### config.mk
export PLATFORM = asap7
export DESIGN_NAME = get_fsm
export DESIGN_NICKNAME = d
export VERILOG_FILES = /design/src/rtl/ctrl_types_pkg.sv /design/src/rtl/get_fsm.sv
export SDC_FILE = /design/constraint.sdc
export NUM_CORES = 1
export LEC_CHECK = 0
export ABC_CLOCK_PERIOD_IN_PS = 890
export BUFFER_PORTS_ARGS = -buffer_cell BUFx2_ASAP7_75t_R
export CORE_ASPECT_RATIO = 1.4
export CORE_MARGIN = 2
export CORE_UTILIZATION = 54
export CORNER = TC
export CTS_BUF_LIST = BUFx16f_ASAP7_75t_R
export DETAILED_ROUTE_END_ITERATION = 8
export PLACE_DENSITY_LB_ADDON = 0.1
export SLEW_MARGIN = 40
export SYNTH_ARGS = -nofsm -noshare
export SYNTH_HDL_FRONTEND = slang
export SYNTH_SLANG_ARGS = --single-unit
### constraint.sdc
# times in ps, capacitances in fF
create_clock -name clk -period 890 [get_ports clk]
set_clock_uncertainty 20 [all_clocks]
set_input_delay 267 -clock clk [delete_from_list [all_inputs] [get_ports clk]]
set_output_delay 267 -clock clk [all_outputs]
set_load 5 [all_outputs]
### src/rtl/ctrl_types_pkg.sv
// Shared controller types: sub-command status, GET sub-FSM states and a
// one-hot validity helper used by the get/upsert/delete paths.
package ctrl_types_pkg;

   // Widest index vector the one-hot helper accepts; callers zero-extend.
   localparam int MAX_ENTRIES = 64;

   typedef struct packed {
      logic done;
      logic error;
   } sub_cmd_t;

   typedef enum logic [1:0] {
      GET_ST_IDLE  = 2'd0,
      GET_ST_START = 2'd1,
      GET_ST_WAIT  = 2'd2,
      GET_ST_RESP  = 2'd3
   } get_substate_e;

   // True when exactly one bit of v is set.
   function automatic logic is_onehot(input logic [MAX_ENTRIES-1:0] v);
      return (v != '0) && ((v & (v - MAX_ENTRIES'(1))) == '0);
   endfunction

endpackage

### src/rtl/get_fsm.sv
// Read-side GET sub-FSM: validates a comparator hit, reads the entry over a
// fixed-latency port and returns it by valid/ready. Option: GET_TOUCH_EN.
module get_fsm
   import ctrl_types_pkg::*;
#(
   parameter int NUM_ENTRIES  = 16,
   parameter int VALUE_WIDTH  = 32,
   parameter int READ_LATENCY = 2
) (
   input  logic                   clk,
   input  logic                   rst_n,
   input  logic                   en,
   input  logic                   enter,
   input  logic                   hit,
   input  logic [NUM_ENTRIES-1:0] used,
   input  logic [NUM_ENTRIES-1:0] idx_in,
   input  logic [VALUE_WIDTH-1:0] data_in,
   input  logic                   resp_ready_in,
   output logic                   select_out,
   output logic                   read_out,
   output logic [NUM_ENTRIES-1:0] idx_out,
   output logic [VALUE_WIDTH-1:0] value_out,
   output logic                   rdy_out,
   output logic                   op_succ,
`ifdef GET_TOUCH_EN
   output logic [NUM_ENTRIES-1:0] touch_out,
`endif
   output sub_cmd_t               cmd
);

   localparam int CNT_W = 4;

   get_substate_e          state, state_nx;
   logic [CNT_W-1:0]       cnt, cnt_nx;
   logic [NUM_ENTRIES-1:0] idx_q, idx_nx;
   logic [VALUE_WIDTH-1:0] value_q, value_nx;
   logic                   valid_hit;
   logic                   xfer;

   assign valid_hit = hit && is_onehot(MAX_ENTRIES'(idx_in)) && ((idx_in & used) != '0);

   // enter only redirects the state; datapath registers advance on plain en cycles.
   always_ff @(posedge clk) begin
      if (!rst_n) begin
         state   <= GET_ST_IDLE;
         cnt     <= '0;
         idx_q   <= '0;
         value_q <= '0;
      end else if (enter) begin
         state   <= GET_ST_START;
      end else if (en) begin
         state   <= state_nx;
         cnt     <= cnt_nx;
         idx_q   <= idx_nx;
         value_q <= value_nx;
      end
   end

   always_comb begin
      state_nx   = state;
      cnt_nx     = cnt;
      idx_nx     = idx_q;
      value_nx   = value_q;
      select_out = 1'b0;
      read_out   = 1'b0;
      idx_out    = '0;
      rdy_out    = 1'b0;
      op_succ    = 1'b0;
      xfer       = 1'b0;
      cmd        = '0;
      value_out  = value_q;
      case (state)
         GET_ST_IDLE: ;
         GET_ST_START: begin
            if (valid_hit) begin
               idx_nx   = idx_in;
               cnt_nx   = CNT_W'(READ_LATENCY - 1);
               state_nx = GET_ST_WAIT;
            end else begin
               // A hit that fails validation is reported as an error.
               cmd.done  = 1'b1;
               cmd.error = hit;
               state_nx  = GET_ST_IDLE;
            end
         end
         GET_ST_WAIT: begin
            select_out = 1'b1;
            read_out   = 1'b1;
            idx_out    = idx_q;
            if (cnt == '0) begin
               value_nx = data_in;
               state_nx = GET_ST_RESP;
            end else begin
               cnt_nx = cnt - CNT_W'(1);
            end
         end
         GET_ST_RESP: begin
            rdy_out = 1'b1;
            op_succ = 1'b1;
            xfer    = en && resp_ready_in;
            if (xfer) begin
               cmd.done = 1'b1;
               state_nx = GET_ST_IDLE;
            end
         end
         default: state_nx = GET_ST_IDLE;
      endcase
   end

`ifdef GET_TOUCH_EN
   assign touch_out = xfer ? idx_q : '0;
`endif

endmodule

==> results of run 1 <==
[flip-flops by register name (all words and copies together) (netlist names)]
register,count
state,2
idx_q,16
value_out,32
cnt,4
[cell families (layout without fill, tap and decap cells)]
family,Yosys count,after routing,synth area share
buffers and inverters,58,174,0.0820
AO/OA/AOI/OAI,82,82,0.243
AND/OR/NAND/NOR,117,117,0.274
flip-flops,54,54,0.401
[power groups by stage]
stage | combinational, W | clock [W] | sequential [W]
global route | 0.0000124 | 0.0000752 | 0.0000726
floorplan | 0.00000469 | 0 | 0.0000746
detailed placement | 0.0000118 | 0 | 0.0000746
global placement | 0.0000117 | 0 | 0.0000746
finish | 0.0000119 | 0.0000724 | 0.0000728
CTS | 0.0000119 | 0.0000730 | 0.0000728
[through the flow]
step	area [sq um]	util	hold slack (ps)	power (W)	worst slack (ps)
after floorplan	39.3	-	36.5	0.0000793	135
after global placement	48.9	0.706	40.4	0.0000864	91.3
after detailed placement	49.2	0.710	39.7	0.0000865	88.7
after CTS	51.1	0.738	40.7	0.000158	87.9
after global routing	51.7	0.746	43.6	0.000160	80.0
final	51.7	0.746	41.3	0.000157	87.7
[routing by layer]
metal,vias to the layer above,track usage,share of wire
M1,1279,-,-
M2,1597,0.144,0.35
M3,197,0.125,0.43
M4,86,0.0382,0.12
M5,0,0.0432,0.094
M6,0,0,0
M7,-,0,0
[cell type report]
cell class / count / area share
Tap cell: 72 / 0.0406
Multi-Input combinational cell: 199 / 0.393
Inverter: 39 / 0.0330
Clock buffer: 6 / 0.0372
Clock inverter: 1 / 0.000846
Sequential cell: 54 / 0.305
Timing Repair Buffer: 128 / 0.190
[cells in the final DEF (no fill, tap or decap), types with 2 or more instances in the layout]
master	Yosys	layout
BUFx2	16	123
DFFHQNx1	54	54
INVx1	39	40
NAND2x1	38	38
NOR2x1	35	35
OA211x2	33	33
OA21x2	21	21
AND2x2	18	18
OR4x1	7	7
AO22x1	7	7
BUFx16f	0	7
AND3x1	5	5
AOI21x1	5	5
AO21x1	5	5
OAI21x1	4	4
AND4x1	4	4
OR3x1	3	3
OAI22x1	2	2
AND5x1	2	2
OR2x2	2	2
BUFx4f	1	2
[critical path, cell delays in order]
cell     delay [ps]
BUFx2            22
OR4x1            58
AOI21x1          16
AND5x1           44
AND5x2           41
NAND2x1          15
AO21x1           24
BUFx2            27
[worst paths after layout]
kind	start	to	cells after the start
setup / recovery	idx_in[3]	cmd[1]	8
hold / removal	cnt[3]	cnt[3]	1
setup reg to reg	state[1]	value_out[26]	8
hold reg to reg	cnt[3]	cnt[3]	1
==> impl_results.md, run 1 <==
* Seq/Total Area, Yosys at 0.401
* Most common cell in the netlist: DFFHQNx1
* Mapped Area at just under 40 sq um
* Tcrit/Tclk final at 0.901
* Slew of the pin with the lowest slew margin at 160 ps
* DRT Pass-1 Iters at 4
* Wl on M2 at 331 um
* # setup viols final at 0
* Max frequency at 1250 MHz
* Crit path launch type: primary input
* I/O Buffers at around 120
* GR Util All Layers at 0.0707
* Multi-input gate area at 20.3 sq um
* Routed len/inst at 1.88 um
* Diode count at 0
* Overflow after GRT at 0
* Die W at 11.2 um
* Share of cells above drive strength 1 at 0.496
* Clock-pin slew on the worst setup and hold paths at 12 ps
* Sink Count at 54
* Storage cell area at 15.7 sq um
* Hold Vio Cnt, Final at 0
* Ranking of synthesized cells by area: DFFHQNx1 40%, OA211x2 9.8%, NAND2x1 8.5%, NOR2x1 7.8%, OA21x2 5.5%
* Reg-to-reg setup timing slack at 517 ps
* Critical path arrival at a little over 500 ps
* Die ar. at 158 sq um
* Worst-Skew Late Latency at ~40 ps
* DR WL M3 at about 410 um
* Slew headroom at 0.499
* Cell taking the most area after synthesis: DFFHQNx1
* Synth top cells by count: 54 x DFFHQNx1, 39 x INVx1, 38 x NAND2x1
* Crit path kind: primary input to output port
* Die H at 14.1 um
* Largest net degree at the start of global routing at 65
* Initial Utilization at 0.567
* CP required at 603 ps
* Peak VDD IR at 1.50 mV
* Sw power at 0.0000315 W
* Syn Area/Cell at 0.126 sq um
* CTS Buf Count at 5
* Rows at 36
* Synth top area share at 0.401
* Slew Limit Fails at 0
* Crit end category: output port
* Fillers at 383
* Routed wl M4 at 113 um
* Sw frac at 0.201
* Root buffer cell: BUFx16f
* Detail Route Antenna Nets at 0
* Cell variety after synth at 30
* DP Wirelength at 744 um
* Total routed wirelength at around 940 um
* PwrDens at 3040 nW/um^2
* Ys async rst share at 0
* RSZ-0062 raised after global routing: no
* H-tree depth at 2
* Placed cells at 490
* Post_cts resized at 0
* Combinational share of power at 0.076
* P_int at 0.000125 W
* Setup TNS at 0 ps
* TritonCTS clock tree: done
* Core area at around 70 sq um
* Register bit total from synthesis at 54
* Ys flop type: DFFHQNx1
* Net Count, Synth at 381
* Post-CTS Setup Bufs at 0
* Max capacitance violation total at 0
* GP Congestion at 0.556
* Vias at about 3200
* Hold WC Path Type: flop to flop
* Post-CTS Hold Fix Bufs at 0
* First DRT Iteration DRCs at around 120
* Vias in the first global route at a little under 3000
* First-pass GRT wire length at around 1500 um
* Area delta synth->final at 31.5%
* DRC at 0
* CTS max path bufs at 2
* Routed vias/inst at about 6.3
* Max FO, Critical Path at 5
* Post-Synthesis Cells at 311
* I/O pin cnt at 124
* Fin cells at 499
* Status: finished clean
* Pleak at about 52 nW
* Nets at 497
* Clock Power Share at 0.461
* Fin crit period at 802 ps
* Ys Warns at 1
* Share of power burned in registers at 0.463
(Power assumes the default switching activity.)
==> run 2: changes to the inputs <==
- ABC_AREA: default -> 1
- CORE_UTILIZATION: 54 -> 55
==> run 2 against run 1 <==
Routed wire length rose by 15%. Non-clock buffer count shrank 2. Maximum frequency decreased by 0.16%. Highest routed layer unchanged. Critical endpoint is now cmd[0].
==> impl_results.md, run 2 <==
* Largest net degree at the start of global routing at 40 (was 65)
* I/O Buffers at 123 (unchanged)
* Register bit total from synthesis at 54 (unchanged)
* Seq/Total Area, Yosys at 0.340 (was 0.401)
* Max incr delay on CP at 32 ps (was 58 ps)
* Peak VDD IR at 1.11 mV (was 1.50 mV)
* Slew headroom at 0.482 (was 0.499)
* Detail Route Antenna Nets at 0 (unchanged)
* Post-Synthesis Cells at 392 (was 311)
* Critical path arrival at 517 ps (was 515 ps)
* Overflow after GRT at 0 (unchanged)
* Nets at 568 (was 497)
* First-pass GRT wire length at 1690 um (was 1460 um)
* Rows at 39 (was 36)
* Max capacitance violation total at 0 (unchanged)
* Cell Chain, Critical Path: BUFx2 > NOR2x2 > NAND2x2 > NOR2x2 > AO21x1 > NAND2x1 > NOR2x2 > AOI21x1 > AND2x2 > BUFx2 (was BUFx2 > OR4x1 > AOI21x1 > AND5x1 > AND5x2 > NAND2x1 > AO21x1 > BUFx2)
* Die H at 14.9 um (was 14.1 um)
* Initial Utilization at 0.574 (was 0.567)
* DP Wirelength at 878 um (was 744 um)
* Placed instance area at 55.9 sq um (was 49.2 sq um)
* PwrDens at 2870 nW/um^2 (was 3040 nW/um^2)
* Net Count, Synth at 462 (was 381)
* GP Congestion at 0.554 (was 0.556)
* XOR/XNOR share of the synthesized area at 0 (unchanged)
* Share of cells above drive strength 1 at 0.391 (was 0.496)
* DRT Pass-1 Iters at 4 (unchanged)
* Most common cell after layout, fill and taps aside: BUFx2 (unchanged)
* Ys async rst share at 0 (unchanged)
* Clock-pin slew on the worst setup and hold paths at 12 ps (about the same)
* Max frequency at 1240 MHz (was 1250 MHz)
* Diode count at 0 (unchanged)
* Area delta synth->final at 24.9% (was 31.5%)
* CTS Buf Count at 5 (unchanged)
* Pleak at 54.8 nW (was 52.0 nW)
* Ys Warns at 1 (unchanged)
* Most used cell, CP: NOR2x2 (was BUFx2)
* Syn Area/Cell at 0.118 sq um (was 0.126 sq um)
* DR WL M3 at 505 um (was 405 um)
* RSZ-0062 raised after global routing: no (unchanged)
* Max FO, Critical Path at 4 (was 5)
* Compound-cell area share of the yosys netlist at 0.252 (was 0.243)
* DRC at 0 (unchanged)
* Commonest non-fill, non-tap cells in the layout: 123 x BUFx2, 70 x INVx1, 54 x DFFHQNx1 (was 123 x BUFx2, 54 x DFFHQNx1, 40 x INVx1)
* Ranking of synthesized cells by area: DFFHQNx1 34%, OA211x2 8.0%, OAI21x1 6.8%, INVx1 6.7%, NAND2x1 6.6% (was DFFHQNx1 40%, OA211x2 9.8%, NAND2x1 8.5%, NOR2x1 7.8%, OA21x2 5.5%)
* Cell variety after synth at 22 (was 30)
* H-tree depth at 2 (unchanged)
* Slowest CP cell: AO21x1 (was OR4x1)
* CTS max path bufs at 2 (unchanged)
* Total routed wirelength at 1080 um (was 939 um)
* Cell taking the most area after synthesis: DFFHQNx1 (unchanged)
* Hold slack final at 42.2 ps (was 41.3 ps)
* Final instance area at 57.9 sq um (was 51.7 sq um)
* Tcrit/Tclk final at 0.903 (was 0.901)
* Hold Vio Cnt, Final at 0 (unchanged)
* Root buffer cell: BUFx16f (unchanged)
* Slew Limit Fails at 0 (unchanged)
* Die W at 11.8 um (was 11.2 um)
* Max reg flops at 32 (unchanged)
* Mapped Area at 46.4 sq um (was 39.3 sq um)
* Worst-Skew Late Latency at 42 ps (was 41 ps)
* Crit path launch type: primary input (unchanged)
* Routed vias/inst at 6.38 (was 6.33)
* Ys flop type: DFFHQNx1 (unchanged)
* Simple-gate share of the synthesized area at 0.295 (was 0.274)
* CP required at 603 ps (about the same)
* Hold WC Path Type: flop to flop (unchanged)
* # setup viols final at 0 (unchanged)
* Crit end category: output port (unchanged)
* First DRT Iteration DRCs at 143 (was 121)
* Setup TNS at 0 ps (unchanged)
* Post-CTS Setup Bufs at 0 (unchanged)
* I/O pin cnt at 124 (unchanged)
* Largest family of logic cells by synthesized area: simple AND/OR/NAND/NOR gates (unchanged)
* Post_cts resized at 0 (unchanged)
* Crit path max-delay family: simple AND/OR/NAND/NOR gates (unchanged)
* Vias at 3682 (was 3159)
* Share of the core filled with cells at 0.718 (was 0.746)
* Routed wl M4 at 129 um (was 113 um)
* Fin crit period at 804 ps (was 802 ps)
* Sink Count at 54 (unchanged)
* Adder-Cell Fraction of Synth Area at 0 (unchanged)
* Synth top area share at 0.340 (was 0.401)
* Status: finished clean (unchanged)
* Vias in the first global route at 3372 (was 2967)
* Wl on M2 at 380 um (was 331 um)
* Die ar. at 175 sq um (was 158 sq um)
* Crit path kind: primary input to output port (unchanged)
* TritonCTS clock tree: done (unchanged)
* Routed len/inst at 1.87 um (was 1.88 um)
* Post-CTS Hold Fix Bufs at 0 (unchanged)
* CP Buf/Inv Count at 2 (unchanged)
* Slew of the pin with the lowest slew margin at 166 ps (was 160 ps)
* Core area at 80.7 sq um (was 69.3 sq um)
* Most common cell in the netlist: INVx1 (was DFFHQNx1)
* Synth top cells by count: 71 x INVx1, 54 x DFFHQNx1, 35 x NAND2x1 (was 54 x DFFHQNx1, 39 x INVx1, 38 x NAND2x1)
* GR Util All Layers at 0.0732 (was 0.0707)
[run 2: path summary, 6_finish.rpt]
| check | slack [ps] | end | from | depth (start not counted) |
|---|---|---|---|---|
| max | 86 | cmd[0] | idx_in[0] | 10 |
| min | 42 | idx_q[6] | idx_q[6] | 3 |
| max reg2reg | 413 | idx_q[4] | state[1] | 6 |
| min reg2reg | 42 | idx_q[6] | idx_q[6] | 3 |
[run 2: worst reg2reg max path, stage delays in order, from the launching register on]
cell      delay [ps]
DFFHQNx1          66
INVx1             69
NOR2x1            54
NAND2x1           97
NOR2x2           100
AND2x2            47
NOR2x1            11
[run 2: per-layer routing]
metal  vias up  share of wire  GRT usage
M3         234           0.47      0.144
M7           -              0          0
M2        1896           0.35      0.150
M4          61           0.12     0.0325
M5           0          0.056     0.0307
M6           0              0          0
M1        1491              -          -
[run 2: layout make-up]
class | count | area [sq um]
Clock buffer | 6 | 1.92
Clock inverter | 2 | 0.117
Fill cell | 450 | 22.8
Inverter | 71 | 3.13
Multi-Input combinational cell | 240 | 25.4
Sequential cell | 54 | 15.7
Tap cell | 78 | 2.27
Timing Repair Buffer | 126 | 9.35
[run 2: power by group]
group | total (W) | switching [W] | internal [W]
Sequential | 0.0000735 | 0.000000770 | 0.0000727
Clock | 0.0000742 | 0.0000270 | 0.0000472
Combinational | 0.0000188 | 0.0000113 | 0.00000754
[run 2: per-stage QoR]
| step | setup slack (ps) | cells | total power (W) |
|---|---|---|---|
| after global routing | 76.8 | 577 | 0.000171 |
| after floorplan | 104 | 392 | 0.0000865 |
| after CTS | 85.7 | 577 | 0.000167 |
| after global placement | 90.2 | 567 | 0.0000938 |
| final | 86.4 | 577 | 0.000167 |
| after detailed placement | 85.8 | 569 | 0.0000943 |
[run 2: cell families (layout without fill, tap and decap cells)]
family / Yosys count / after routing
buffers and inverters: 98 / 205
and+or+nand+nor: 141 / 141
DFF: 54 / 54
AOI/OAI and AO/OA: 99 / 99
==> run 3: changes to the inputs <==
--- a/config.mk
+++ b/config.mk
@@ -10,2 +10,3 @@
 export BUFFER_PORTS_ARGS = -buffer_cell BUFx2_ASAP7_75t_R
+export CAP_MARGIN = 25
 export CORE_ASPECT_RATIO = 1.4
==> constraint.sdc (replaced) <==
# times in ps, capacitances in fF
create_clock -name clk -period 890 [get_ports clk]
set_clock_uncertainty 20 [all_clocks]
set_input_delay 89 -clock clk [delete_from_list [all_inputs] [get_ports clk]]
set_output_delay 89 -clock clk [all_outputs]
set_load 5 [all_outputs]
==> run 3 against run 2 <==
Total power fell by 4.2%. Largest cell class unchanged. Largest power group is now sequential cells. Final cell count down 0.17%. Combinational power hardly changed. Sequential share of layout area up 0.17 points.
==> impl_results.md, run 3 (synthesis gave the netlist of run 2 again) <==
* Slew of the pin with the lowest slew margin at 155 ps (was 166 ps)
* Sw power at 0.0000392 W (was 0.0000390 W)
* Post_cts resized at 0 (unchanged)
* Reg-to-Reg End: idx_q[4] (unchanged)
* Setup TNS at 0 ps (unchanged)
* Vias at 3634 (was 3682)
* Nets at 567 (was 568)
* Core area at 80.7 sq um (unchanged)
* Clock-pin slew on the worst setup and hold paths at 12 ps (about the same)
* CTS max path bufs at 2 (unchanged)
* Overflow after GRT at 0 (unchanged)
* Fillers at 483 (was 450)
* Die ar. at 175 sq um (unchanged)
* Status: finished clean (unchanged)
* Worst Reg-to-Reg Cells at 6 (unchanged)
* Crit path kind: flop to flop (was primary input to output port)
* Die W at 11.8 um (unchanged)
* Combinational share of power at 0.118 (was 0.113)
* Tcrit/Tclk final at 0.530 (was 0.903)
* Largest net degree at the start of global routing at 40 (unchanged)
* Die H at 14.9 um (unchanged)
* First DRT Iteration DRCs at 81 (was 143)
* Initial Utilization at 0.574 (unchanged)
* H-tree depth at 2 (unchanged)
* Max FO, Critical Path at 21 (was 4)
* Sink Count at 54 (unchanged)
* Detail Route Antenna Nets at 0 (unchanged)
* GP Congestion at 0.557 (was 0.554)
* Crit end category: flop (was output port)
* Diode count at 0 (unchanged)
* Rows at 39 (unchanged)
* Total routed wirelength at 1100 um (was 1080 um)
* CP required at 898 ps (was 603 ps)
* Share of cells above drive strength 1 at 0.390 (was 0.391)
* Max reg flops at 32 (unchanged)
* Post-CTS Setup Bufs at 0 (unchanged)
* Post-CTS Hold Fix Bufs at 0 (unchanged)
* Worst hold path depth at 3 (unchanged)
* Slew headroom at 0.517 (was 0.482)
* Hold slack final at 43.0 ps (was 42.2 ps)
* Max capacitance violation total at 0 (unchanged)
* Pleak at 54.1 nW (was 54.8 nW)
* Final Total Pwr at 0.000160 W (was 0.000167 W)
* I/O Buffers at 123 (unchanged)
* Most common cell after layout, fill and taps aside: BUFx2 (unchanged)
* P_int at 0.000120 W (was 0.000127 W)
* DP Wirelength at 905 um (was 878 um)
* Critical path arrival at 479 ps (was 517 ps)
* R2R Path Start: state[1] (unchanged)
* Vias in the first global route at 3447 (was 3372)
* PwrDens at 2770 nW/um^2 (was 2870 nW/um^2)
* Clock Power Share at 0.421 (was 0.445)
* Fin cells at 576 (was 577)
* I/O pin cnt at 124 (unchanged)
* Reg-to-reg setup timing slack at 419 ps (was 413 ps)
* Placed cells at 568 (was 569)
* Commonest non-fill, non-tap cells in the layout: 123 x BUFx2, 70 x INVx1, 54 x DFFHQNx1 (unchanged)
* First-pass GRT wire length at 1720 um (was 1690 um)
* Slew Limit Fails at 0 (unchanged)
* Worst hold path startpoint: idx_q[1] (was idx_q[6])
* Worst-Skew Late Latency at 41 ps (was 42 ps)
* RSZ-0062 raised after global routing: no (unchanged)
* Crit path launch type: flop (was primary input)
* Hold WC Path Type: flop to flop (unchanged)
* GR Util All Layers at 0.0753 (was 0.0732)
* Hold Vio Cnt, Final at 0 (unchanged)
* Share of power burned in registers at 0.461 (was 0.441)
* Multi-input gate area at 25.4 sq um (unchanged)
* # setup viols final at 0 (unchanged)
* DRT Pass-1 Iters at 3 (was 4)
* Fin crit period at 471 ps (was 804 ps)
* Peak VDD IR at 1.42 mV (was 1.11 mV)
* Area delta synth->final at 24.2% (was 24.9%)
* TritonCTS clock tree: done (unchanged)
* CTS Buf Count at 5 (unchanged)
* Root buffer cell: BUFx16f (unchanged)
* Hold Crit Endpoint: idx_q[1] (was idx_q[6])
* Storage cell area at 15.7 sq um (unchanged)
* DRC at 0 (unchanged)
* Share of the core filled with cells at 0.713 (was 0.718)
* Routed vias/inst at 6.31 (was 6.38)
* Max frequency at 2120 MHz (was 1240 MHz)
* Sw frac at 0.246 (was 0.234)
* Routed len/inst at 1.91 um (was 1.87 um)
[run 3: cell count changes in the layout (fill, tap and decap cells not counted), sizes merged]
cell,delta
BUF,-2
INV,+1
[run 3: worst max-delay path by stage]
stage / startpoint / end / slack [ps]
floorplan: idx_in[14] / cmd[1] / 460
global placement: state[0] / cnt[2] / 420
detailed placement: state[1] / idx_q[4] / 419
CTS: state[1] / idx_q[4] / 422
global route: state[1] / idx_q[4] / 400
finish: state[1] / idx_q[4] / 419
[run 3: cell type report]
type / instances / area share
clock buffers: 5 / 0.0278
clock inverters: 3 / 0.00354
inverters: 71 / 0.0544
multi-input cells: 240 / 0.441
flip-flops and latches: 54 / 0.273
well taps: 78 / 0.0395
repair buffers: 125 / 0.160
[run 3: metrics by stage]
stage	setup WS (ps)	area [sq um]
after floorplan	460	46.4
after global placement	420	55.5
after detailed placement	419	55.8
after CTS	422	57.6
after global routing	400	57.6
final	419	57.6
[run 3: power by group through the flow]
stage,Combinational (W),Clock [W],Sequential [W]
after detailed placement,0.0000189,0,0.0000754
after floorplan,0.0000118,0,0.0000747
after global placement,0.0000184,0,0.0000753
after CTS,0.0000189,0.0000677,0.0000735
final,0.0000189,0.0000672,0.0000735
after global routing,0.0000198,0.0000699,0.0000734
[run 3: layer usage]
layer	track usage	routed length (um)	vias to the layer above
M1	-	-	1489
M2	0.147	390	1856
M3	0.153	523	225
M4	0.0302	112	64
M5	0.0366	74	0
M6	0	0	0
M7	0	0	-
[run 3: worst max-delay path, cell delays in order, from the launching register on]
cell,delay (ps)
DFFHQNx1,67
INVx1,67
NOR2x1,52
NAND2x1,93
NOR2x2,89
AND2x2,46
NOR2x1,11
